<file path="src/rtl/betting_round_ctrl_if.sv">
// Street-level bus between the hand FSM (master) and the betting round controller (slave).
// Carries the street setup, the per-turn action handshake and the live table state.
interface betting_round_ctrl_if #(
    parameter int unsigned NUM_PLAYERS = 2,
    parameter int unsigned STACK_W     = 11
);
    logic                           start;
    logic                           preflop;
    logic [2:0]                     button;
    logic [NUM_PLAYERS*STACK_W-1:0] stack_in;
    logic [STACK_W-1:0]             pot_in;
    logic [NUM_PLAYERS-1:0]         folded_in;
    logic                           act_valid;
    logic                           act_ready;
    logic [1:0]                     act_type;
    logic [STACK_W-1:0]             act_amount;
    logic [2:0]                     turn;
    logic [STACK_W-1:0]             call_amt;
    logic [STACK_W-1:0]             min_raise_to;
    logic [NUM_PLAYERS*STACK_W-1:0] stack_out;
    logic [STACK_W-1:0]             pot;
    logic [NUM_PLAYERS-1:0]         folded_out;
    logic                           illegal;
    logic                           round_done;
    logic                           hand_over;

    modport master (
        output start, preflop, button, stack_in, pot_in, folded_in,
        output act_valid, act_type, act_amount,
        input  act_ready, turn, call_amt, min_raise_to, stack_out, pot,
        input  folded_out, illegal, round_done, hand_over
    );

    modport slave (
        input  start, preflop, button, stack_in, pot_in, folded_in,
        input  act_valid, act_type, act_amount,
        output act_ready, turn, call_amt, min_raise_to, stack_out, pot,
        output folded_out, illegal, round_done, hand_over
    );
endinterface

</file>
<file path="src/rtl/betting_round_ctrl.sv">
// One betting street: blinds, turn sequencing, action validation and chip accounting.
// A single combinational pass computes the next table state; every output is a register.
module betting_round_ctrl #(
    parameter int unsigned NUM_PLAYERS = 2,
    parameter int unsigned STACK_W     = 11,
    parameter int unsigned SB_SIZE     = 1,
    parameter int unsigned BB_SIZE     = 2
) (
    input logic                 clk,
    input logic                 reset,
    betting_round_ctrl_if.slave bus
);
    localparam int unsigned SEAT_W = 3;
    localparam int unsigned CNT_W  = 4;

    typedef logic [STACK_W-1:0]                     chips_t;
    typedef logic [SEAT_W-1:0]                      seat_t;
    typedef logic [CNT_W-1:0]                       cnt_t;
    typedef logic [NUM_PLAYERS-1:0]                 mask_t;
    typedef logic [NUM_PLAYERS-1:0][STACK_W-1:0]    table_t;

    localparam chips_t SB_CHIPS = chips_t'(SB_SIZE);
    localparam chips_t BB_CHIPS = chips_t'(BB_SIZE);

    typedef enum logic [2:0] {
        S_IDLE,
        S_POST_SB,
        S_POST_BB,
        S_WAIT_ACT,
        S_APPLY,
        S_DONE
    } state_t;

    function automatic seat_t next_seat(input seat_t s);
        if (32'(s) + 32'd1 >= NUM_PLAYERS) return '0;
        return s + seat_t'(1);
    endfunction

    function automatic logic seat_bit(input mask_t m, input seat_t s);
        logic b;
        b = 1'b0;
        for (int i = 0; i < NUM_PLAYERS; i++) begin
            if (seat_t'(i) == s) b = m[i];
        end
        return b;
    endfunction

    function automatic seat_t next_unfolded(input seat_t s, input mask_t folded);
        seat_t c;
        seat_t r;
        logic  found;
        c     = s;
        r     = next_seat(s);
        found = 1'b0;
        for (int k = 0; k < NUM_PLAYERS; k++) begin
            c = next_seat(c);
            if (!found && !seat_bit(folded, c)) begin
                r     = c;
                found = 1'b1;
            end
        end
        return r;
    endfunction

    function automatic chips_t sat_add(input chips_t a, input chips_t b);
        logic [STACK_W:0] s;
        s = {1'b0, a} + {1'b0, b};
        return s[STACK_W] ? '1 : s[STACK_W-1:0];
    endfunction

    function automatic chips_t min_chips(input chips_t a, input chips_t b);
        return (a < b) ? a : b;
    endfunction

    state_t r_state;
    table_t r_stack;
    table_t r_commit;
    chips_t r_pot;
    mask_t  r_folded;
    mask_t  r_allin;
    mask_t  r_acted;
    chips_t r_high_bet;
    chips_t r_last_raise;
    seat_t  r_turn;
    seat_t  r_button;
    seat_t  r_sb;
    logic [1:0] r_act_type;
    chips_t r_act_amt;
    logic   r_act_ready;
    logic   r_illegal;
    logic   r_round_done;
    logic   r_hand_over;
    chips_t r_call_amt;
    chips_t r_min_raise;

    state_t w_state;
    table_t w_stack;
    table_t w_commit;
    chips_t w_pot;
    mask_t  w_folded;
    mask_t  w_allin;
    mask_t  w_acted;
    chips_t w_high;
    chips_t w_last;
    seat_t  w_turn;
    seat_t  w_button;
    seat_t  w_sb;
    logic [1:0] w_act_type;
    chips_t w_act_amt;
    logic   w_illegal;
    logic   w_done;
    logic   w_hover;
    logic   w_post_en;
    seat_t  w_post_seat;
    chips_t w_post_amt;
    logic   w_eval;
    seat_t  w_from;
    logic   w_bad;
    chips_t w_d;
    chips_t w_pay;
    chips_t w_min_cur;
    cnt_t   w_unf_cnt;
    cnt_t   w_elig_cnt;
    mask_t  w_need;
    logic   w_all_ok;
    logic   w_one_match;
    logic   w_found;
    seat_t  w_seek;
    chips_t w_call;
    chips_t w_min_next;

    // Next-state and datapath: state-specific update, then shared blind post and turn search
    always_comb begin
        w_state     = r_state;
        w_stack     = r_stack;
        w_commit    = r_commit;
        w_pot       = r_pot;
        w_folded    = r_folded;
        w_allin     = r_allin;
        w_acted     = r_acted;
        w_high      = r_high_bet;
        w_last      = r_last_raise;
        w_turn      = r_turn;
        w_button    = r_button;
        w_sb        = r_sb;
        w_act_type  = r_act_type;
        w_act_amt   = r_act_amt;
        w_illegal   = 1'b0;
        w_done      = r_round_done;
        w_hover     = r_hand_over;
        w_post_en   = 1'b0;
        w_post_seat = r_turn;
        w_post_amt  = '0;
        w_eval      = 1'b0;
        w_from      = r_turn;
        w_bad       = 1'b0;
        w_d         = '0;
        w_pay       = '0;
        w_min_cur   = sat_add(r_high_bet, r_last_raise);
        w_unf_cnt   = '0;
        w_elig_cnt  = '0;
        w_need      = '0;
        w_all_ok    = 1'b1;
        w_one_match = 1'b0;
        w_found     = 1'b0;
        w_seek      = r_turn;
        w_call      = '0;
        w_min_next  = '0;

        case (r_state)
            S_IDLE: begin
                if (bus.start) begin
                    w_stack  = bus.stack_in;
                    w_commit = '0;
                    w_pot    = bus.pot_in;
                    w_folded = bus.folded_in;
                    w_allin  = '0;
                    w_acted  = '0;
                    w_high   = '0;
                    w_last   = BB_CHIPS;
                    w_button = bus.button;
                    w_done   = 1'b0;
                    w_hover  = 1'b0;
                    if (bus.preflop) begin
                        w_state = S_POST_SB;
                    end else begin
                        w_eval = 1'b1;
                        w_from = bus.button;
                    end
                end
            end
            S_POST_SB: begin
                w_post_seat = (NUM_PLAYERS == 2) ? r_button : next_unfolded(r_button, r_folded);
                w_post_amt  = SB_CHIPS;
                w_post_en   = 1'b1;
                w_sb        = w_post_seat;
                w_state     = S_POST_BB;
            end
            S_POST_BB: begin
                w_post_seat = next_unfolded(r_sb, r_folded);
                w_post_amt  = BB_CHIPS;
                w_post_en   = 1'b1;
                w_high      = BB_CHIPS;
                w_eval      = 1'b1;
                w_from      = w_post_seat;
            end
            S_WAIT_ACT: begin
                if (bus.act_valid && r_act_ready) begin
                    w_act_type = bus.act_type;
                    w_act_amt  = bus.act_amount;
                    w_state    = S_APPLY;
                end
            end
            S_APPLY: begin
                for (int i = 0; i < NUM_PLAYERS; i++) begin
                    if (seat_t'(i) == r_turn) begin
                        case (r_act_type)
                            2'b00: begin
                                w_pay = (r_high_bet > r_commit[i]) ?
                                        min_chips(r_high_bet - r_commit[i], r_stack[i]) : '0;
                                w_stack[i]  = r_stack[i] - w_pay;
                                w_commit[i] = r_commit[i] + w_pay;
                                w_pot       = sat_add(r_pot, w_pay);
                                w_acted[i]  = 1'b1;
                            end
                            2'b01: begin
                                w_d = r_act_amt - r_commit[i];
                                // Short all-in reopens the action but keeps the raise increment
                                if ((r_act_amt > r_high_bet) && (w_d <= r_stack[i]) &&
                                    ((r_act_amt >= w_min_cur) || (w_d == r_stack[i]))) begin
                                    if (r_act_amt >= w_min_cur) w_last = r_act_amt - r_high_bet;
                                    w_high      = r_act_amt;
                                    w_stack[i]  = r_stack[i] - w_d;
                                    w_commit[i] = r_act_amt;
                                    w_pot       = sat_add(r_pot, w_d);
                                    w_acted     = '0;
                                    w_acted[i]  = 1'b1;
                                end else begin
                                    w_bad = 1'b1;
                                end
                            end
                            2'b10:   w_folded[i] = 1'b1;
                            default: w_bad = 1'b1;
                        endcase
                        if (!w_bad && (w_stack[i] == '0)) w_allin[i] = 1'b1;
                    end
                end
                if (w_bad) begin
                    w_illegal = 1'b1;
                    w_state   = S_WAIT_ACT;
                end else begin
                    w_eval = 1'b1;
                    w_from = r_turn;
                end
            end
            S_DONE:  w_state = S_IDLE;
            default: w_state = S_IDLE;
        endcase

        if (w_post_en) begin
            for (int i = 0; i < NUM_PLAYERS; i++) begin
                if (seat_t'(i) == w_post_seat) begin
                    w_pay       = min_chips(w_post_amt, w_stack[i]);
                    w_stack[i]  = w_stack[i] - w_pay;
                    w_commit[i] = w_commit[i] + w_pay;
                    w_pot       = sat_add(w_pot, w_pay);
                    if (w_stack[i] == '0) w_allin[i] = 1'b1;
                end
            end
        end

        // Street end test, otherwise the next seat owing an action after w_from
        if (w_eval) begin
            for (int i = 0; i < NUM_PLAYERS; i++) begin
                if (!w_folded[i]) w_unf_cnt = w_unf_cnt + cnt_t'(1);
                if (!w_folded[i] && !w_allin[i]) begin
                    w_elig_cnt = w_elig_cnt + cnt_t'(1);
                    if (!w_acted[i] || (w_commit[i] != w_high)) begin
                        w_all_ok  = 1'b0;
                        w_need[i] = 1'b1;
                    end
                    if (w_commit[i] == w_high) w_one_match = 1'b1;
                end
            end
            if (w_unf_cnt <= cnt_t'(1)) begin
                w_state = S_DONE;
                w_done  = 1'b1;
                w_hover = 1'b1;
            end else if (w_all_ok || ((w_elig_cnt == cnt_t'(1)) && w_one_match)) begin
                w_state = S_DONE;
                w_done  = 1'b1;
                w_hover = 1'b0;
            end else begin
                w_state = S_WAIT_ACT;
                w_seek  = w_from;
                for (int k = 0; k < NUM_PLAYERS; k++) begin
                    w_seek = next_seat(w_seek);
                    if (!w_found && seat_bit(w_need, w_seek)) begin
                        w_turn  = w_seek;
                        w_found = 1'b1;
                    end
                end
            end
        end

        for (int i = 0; i < NUM_PLAYERS; i++) begin
            if (seat_t'(i) == w_turn) begin
                w_call = (w_high > w_commit[i]) ? min_chips(w_high - w_commit[i], w_stack[i]) : '0;
            end
        end
        w_min_next = sat_add(w_high, w_last);
    end

    // State and output registers
    always_ff @(posedge clk or posedge reset) begin
        if (reset) begin
            r_state      <= S_IDLE;
            r_stack      <= '0;
            r_commit     <= '0;
            r_pot        <= '0;
            r_folded     <= '0;
            r_allin      <= '0;
            r_acted      <= '0;
            r_high_bet   <= '0;
            r_last_raise <= '0;
            r_turn       <= '0;
            r_button     <= '0;
            r_sb         <= '0;
            r_act_type   <= '0;
            r_act_amt    <= '0;
            r_act_ready  <= 1'b0;
            r_illegal    <= 1'b0;
            r_round_done <= 1'b0;
            r_hand_over  <= 1'b0;
            r_call_amt   <= '0;
            r_min_raise  <= '0;
        end else begin
            r_state      <= w_state;
            r_stack      <= w_stack;
            r_commit     <= w_commit;
            r_pot        <= w_pot;
            r_folded     <= w_folded;
            r_allin      <= w_allin;
            r_acted      <= w_acted;
            r_high_bet   <= w_high;
            r_last_raise <= w_last;
            r_turn       <= w_turn;
            r_button     <= w_button;
            r_sb         <= w_sb;
            r_act_type   <= w_act_type;
            r_act_amt    <= w_act_amt;
            r_act_ready  <= (w_state == S_WAIT_ACT);
            r_illegal    <= w_illegal;
            r_round_done <= w_done;
            r_hand_over  <= w_hover;
            r_call_amt   <= w_call;
            r_min_raise  <= w_min_next;
        end
    end

    assign bus.act_ready    = r_act_ready;
    assign bus.turn         = r_turn;
    assign bus.call_amt     = r_call_amt;
    assign bus.min_raise_to = r_min_raise;
    assign bus.stack_out    = r_stack;
    assign bus.pot          = r_pot;
    assign bus.folded_out   = r_folded;
    assign bus.illegal      = r_illegal;
    assign bus.round_done   = r_round_done;
    assign bus.hand_over    = r_hand_over;
endmodule

</file>
<file path="src/flat_wrapper.sv">
// flat-port wrapper written by rule: the top's interface ports become plain ports
module betting_round_ctrl_flat 
#(
    parameter int unsigned NUM_PLAYERS = 2,
    parameter int unsigned STACK_W     = 11,
    parameter int unsigned SB_SIZE     = 1,
    parameter int unsigned BB_SIZE     = 2
)
  (clk, reset, bus_start, bus_preflop, bus_button, bus_stack_in, bus_pot_in, bus_folded_in, bus_act_valid, bus_act_type, bus_act_amount, bus_act_ready, bus_turn, bus_call_amt, bus_min_raise_to, bus_stack_out, bus_pot, bus_folded_out, bus_illegal, bus_round_done, bus_hand_over);
  betting_round_ctrl_if #(.NUM_PLAYERS(NUM_PLAYERS), .STACK_W(STACK_W)) bus_i ();
  input logic clk;
  input logic reset;
  input wire logic [$bits(bus_i.start)-1:0] bus_start;
  input wire logic [$bits(bus_i.preflop)-1:0] bus_preflop;
  input wire logic [$bits(bus_i.button)-1:0] bus_button;
  input wire logic [$bits(bus_i.stack_in)-1:0] bus_stack_in;
  input wire logic [$bits(bus_i.pot_in)-1:0] bus_pot_in;
  input wire logic [$bits(bus_i.folded_in)-1:0] bus_folded_in;
  input wire logic [$bits(bus_i.act_valid)-1:0] bus_act_valid;
  input wire logic [$bits(bus_i.act_type)-1:0] bus_act_type;
  input wire logic [$bits(bus_i.act_amount)-1:0] bus_act_amount;
  output wire logic [$bits(bus_i.act_ready)-1:0] bus_act_ready;
  output wire logic [$bits(bus_i.turn)-1:0] bus_turn;
  output wire logic [$bits(bus_i.call_amt)-1:0] bus_call_amt;
  output wire logic [$bits(bus_i.min_raise_to)-1:0] bus_min_raise_to;
  output wire logic [$bits(bus_i.stack_out)-1:0] bus_stack_out;
  output wire logic [$bits(bus_i.pot)-1:0] bus_pot;
  output wire logic [$bits(bus_i.folded_out)-1:0] bus_folded_out;
  output wire logic [$bits(bus_i.illegal)-1:0] bus_illegal;
  output wire logic [$bits(bus_i.round_done)-1:0] bus_round_done;
  output wire logic [$bits(bus_i.hand_over)-1:0] bus_hand_over;
  assign bus_i.start = bus_start;
  assign bus_i.preflop = bus_preflop;
  assign bus_i.button = bus_button;
  assign bus_i.stack_in = bus_stack_in;
  assign bus_i.pot_in = bus_pot_in;
  assign bus_i.folded_in = bus_folded_in;
  assign bus_i.act_valid = bus_act_valid;
  assign bus_i.act_type = bus_act_type;
  assign bus_i.act_amount = bus_act_amount;
  assign bus_act_ready = bus_i.act_ready;
  assign bus_turn = bus_i.turn;
  assign bus_call_amt = bus_i.call_amt;
  assign bus_min_raise_to = bus_i.min_raise_to;
  assign bus_stack_out = bus_i.stack_out;
  assign bus_pot = bus_i.pot;
  assign bus_folded_out = bus_i.folded_out;
  assign bus_illegal = bus_i.illegal;
  assign bus_round_done = bus_i.round_done;
  assign bus_hand_over = bus_i.hand_over;
  betting_round_ctrl #(.NUM_PLAYERS(NUM_PLAYERS), .STACK_W(STACK_W), .SB_SIZE(SB_SIZE), .BB_SIZE(BB_SIZE)) u_core (.clk(clk), .reset(reset), .bus(bus_i));
endmodule
</file>
<file path="config.mk">
export PLATFORM = ihp-sg13g2
export DESIGN_NAME = betting_round_ctrl_flat
export DESIGN_NICKNAME = d
export VERILOG_FILES = /design/src/rtl/betting_round_ctrl_if.sv /design/src/rtl/betting_round_ctrl.sv /design/src/flat_wrapper.sv
export SDC_FILE = /design/constraint.sdc
export NUM_CORES = 1
export LEC_CHECK = 0
export ABC_AREA = 1
export BUFFER_PORTS_ARGS = -buffer_cell sg13g2_buf_4
export CORE_MARGIN = 20
export CORE_UTILIZATION = 37
export CTS_CLUSTER_SIZE = 6
export DETAILED_ROUTE_END_ITERATION = 10
export PLACE_DENSITY = 0.5
export SYNTH_ARGS = -nofsm -noshare
export SYNTH_HDL_FRONTEND = slang
export SYNTH_SLANG_ARGS = --single-unit
</file>
<file path="constraint.sdc">
create_clock -name clk -period 10.5 [get_ports clk]
set_clock_uncertainty 0.15 [all_clocks]
set_input_delay 3.15 -clock clk [delete_from_list [all_inputs] [get_ports clk]]
set_output_delay 3.15 -clock clk [all_outputs]
set_load 0.02 [all_outputs]
</file>
==> flow_summary.ini <==
[logic_synthesis]
predominant_post_synthesis_flop_cell = sg13g2_dfrbpq_1
yosys_register_bits = 134
synthMostInstantiatedCell = sg13g2_nand2_1
synth.net_count = 3422
netlist-cell-type-count = 39
synthesis.area_sq_um = 37200
synth_sequential_area_ratio = 0.177
yosysTopAreaCellShare = 0.177
cell_types_occupying_the_most_area_after_synthesis = sg13g2_dfrbpq_1 18%, sg13g2_nand2_1 14%, sg13g2_xnor2_1 6.6%
synth_area_leader_cell = sg13g2_dfrbpq_1
post_synth_most_frequent_cells = 724 x sg13g2_nand2_1, 322 x sg13g2_nor2_1, 293 x sg13g2_inv_1
synth_cells = 3366
yosys_warnings = 1
synth_area_per_cell_sq_um = 11.0

[critical_path]
timing.critical_path.slowest_stage_cell = sg13g2_nand3_1
critical_path_required_ns = 10.53
rrSetupSlack_ns = 3.22
timing.critical_path.mode_cell = sg13g2_nand2_2
path_max_fanout = 8
setup.worst_path.start_class = primary input
timing.setup.critical_path_class = primary input to register
cpPeakStageDelay_ns = 0.32
regToRegStartpoint = u_core.r_act_amt[1]
crit_arrival_ns = 7.38
endpoint_kind = register
worstSetupStartpoint = bus_start

[layout]
filler_cell_count = 6720
diodes = 0
regArea_sq_um = 6560
num-nets-final = 3530
drive_gt1_frac = 0.141
areaGrowthSynthToFinish_pct = 3.33
multi_input_area_sq_um = 24200

[timing]
fanout_violations = 1
setup_viol_count_final = 0
period_needed_ns = 7.35
final_min_period_over_clock_period = 0.700
final_max_slew_viol_count = 0
setup_tns_final_ns = 0
worstMarginPinSlew_ns = 0.711
max-slew-margin-rel = 0.717
timing.final.hold_violations = 0
setup_repair_after_global_routing_missed_its_margin = no
timing.fmax_mhz = 136

[place]
gp_congestion = 0.541
dp.final_hpwl_microns = 103000
port_bufs = 119

[clocking]
worstSkewPairLatency_ns = 0.32
cts_tree = built
cts.path.max_buffers = 3
clock_tree.htree_level_count = 5
holdBufCountCts = 0
cts.reportedPaths.clkPinSlew_ns = 0.02
numCtsBuffers = 49
postCtsSetupRepairBufs = 0
clock_sinks = 134
cts.repair.resized = 0
root_buffer = sg13g2_buf_16

[global_route]
antenna_found_initial = 1
global_route_wire_length_before_repair_microns = 171000
grt_use_total = 0.122
globalRouteOverflowTotal = 0
largest_net_degree_at_the_start_of_global_routing = 17
first_global_vias = 22000

[detailed_routing]
number_of_violations_reported_at_the_end_of_detailed_routing_iteration_0 = 1683
wire_per_inst_microns = 34.6
drt.antenna.violating_nets = 0
routed_wirelength_microns = 120000
detailedRoute.firstPassIterationCount = 6
post-route-drc-count = 0
viasPerCell = 6.56
detailroute.via_count = 22800

[floorplan]
fp.dieH_microns = 357
effective_utilization_at_floorplan = 0.374
ios = 120
rows = 83
fp.dieW_microns = 357
core_sq_um = 99400
die-area_sq_um = 127000
num_tap_cells = 0

[min_path]
holdCritStartpoint = u_core.bus.turn[2]
worst_hold_path_type = register to register

[outcome]
status = complete, but fails checks
violated_checks = max-fanout violations

[flow_run]
max_cap_viol_count = 0
[worst max-delay path: cells and delay by family]
family	cells	cell delay [ns]
AOI/OAI and AO/OA	4	0.56
xor gates and xnor gates	1	0.16
and+or+nand+nor	27	2.83
buffers and inverters	4	0.66
[layout by cell type, fill, tap and decap left out, drive strengths merged]
master  instances
and2           20
a22oi         108
mux2            4
and3            2
nand3b         13
a221oi          5
nor4           10
a21oi         275
nor3           19
nand2         858
xor2           51
nand2b        111
dfrbpq        134
nor2          354
nand3         247
nand4          20
o21ai         253
buf           338
inv           386
xnor2         169
or2             4
a21o           41
nor2b          56
[through the flow]
step / hold WS [ns] / instances / utilization / setup WS, ns / cell area (sq um)
after global placement: 0.133 / 3423 / 0.364 / 3.10 / 36200
after global routing: 0.158 / 3478 / 0.386 / 2.62 / 38400
after floorplan: 0.127 / 3366 / - / 4.13 / 37200
after CTS: 0.147 / 3478 / 0.386 / 3.28 / 38400
after detailed placement: 0.139 / 3423 / 0.364 / 2.93 / 36200
final: 0.144 / 3478 / 0.386 / 3.15 / 38400
[final timing paths]
kind	to	cells after the start
worst min-delay path	u_core.bus.turn[2]	1
min in group asynchronous	u_core.bus.min_raise_to[2]	2
worst max register to register	u_core.bus.call_amt[9]	60
worst min register to register	u_core.bus.turn[2]	1
worst max-delay path	u_core.bus.call_amt[9]	36
max in group asynchronous	u_core.bus.pot[4]	7
[cell families after synthesis]
family,Yosys count,synth area share
AO/OA/AOI/OAI,682,0.182
buffers and inverters,612,0.171
AND/OR/NAND/NOR,1714,0.382
multiplexers,4,0.00195
flip-flops,134,0.177
XOR/XNOR,220,0.0859
[area by class of cell]
class	count	area share
clock buffer	49	0.0579
multi-input combinational	2620	0.631
sequential	134	0.171
clock inverter	6	0.000850
inverter	380	0.0624
timing repair buffer	289	0.0771
[sequential cells by signal, indices dropped and copies added (netlist names), 3 cells and up]
signal / count
u_core.bus.min_raise_to: 11
u_core.r_state: 3
u_core.r_last_raise: 11
u_core.bus.stack_out: 22
u_core.r_high_bet: 11
u_core.r_act_amt: 11
u_core.bus.turn: 3
u_core.r_sb: 3
u_core.bus.call_amt: 11
u_core.r_commit: 22
u_core.r_button: 3
u_core.bus.pot: 11
[layer usage]
| layer | up-vias | wire (microns) | track usage |
|---|---|---|---|
| Metal1 | 11100 | - | - |
| Metal2 | 10800 | 55000 | 0.273 |
| Metal3 | 927 | 58100 | 0.214 |
| Metal5 | - | 433 | 0.000991 |
| Metal4 | 32 | 6750 | 0.00363 |
Power is left out: the tool's default activity adds up to more than one toggle a clock period on the data nets, which glitch-free logic cannot reach.
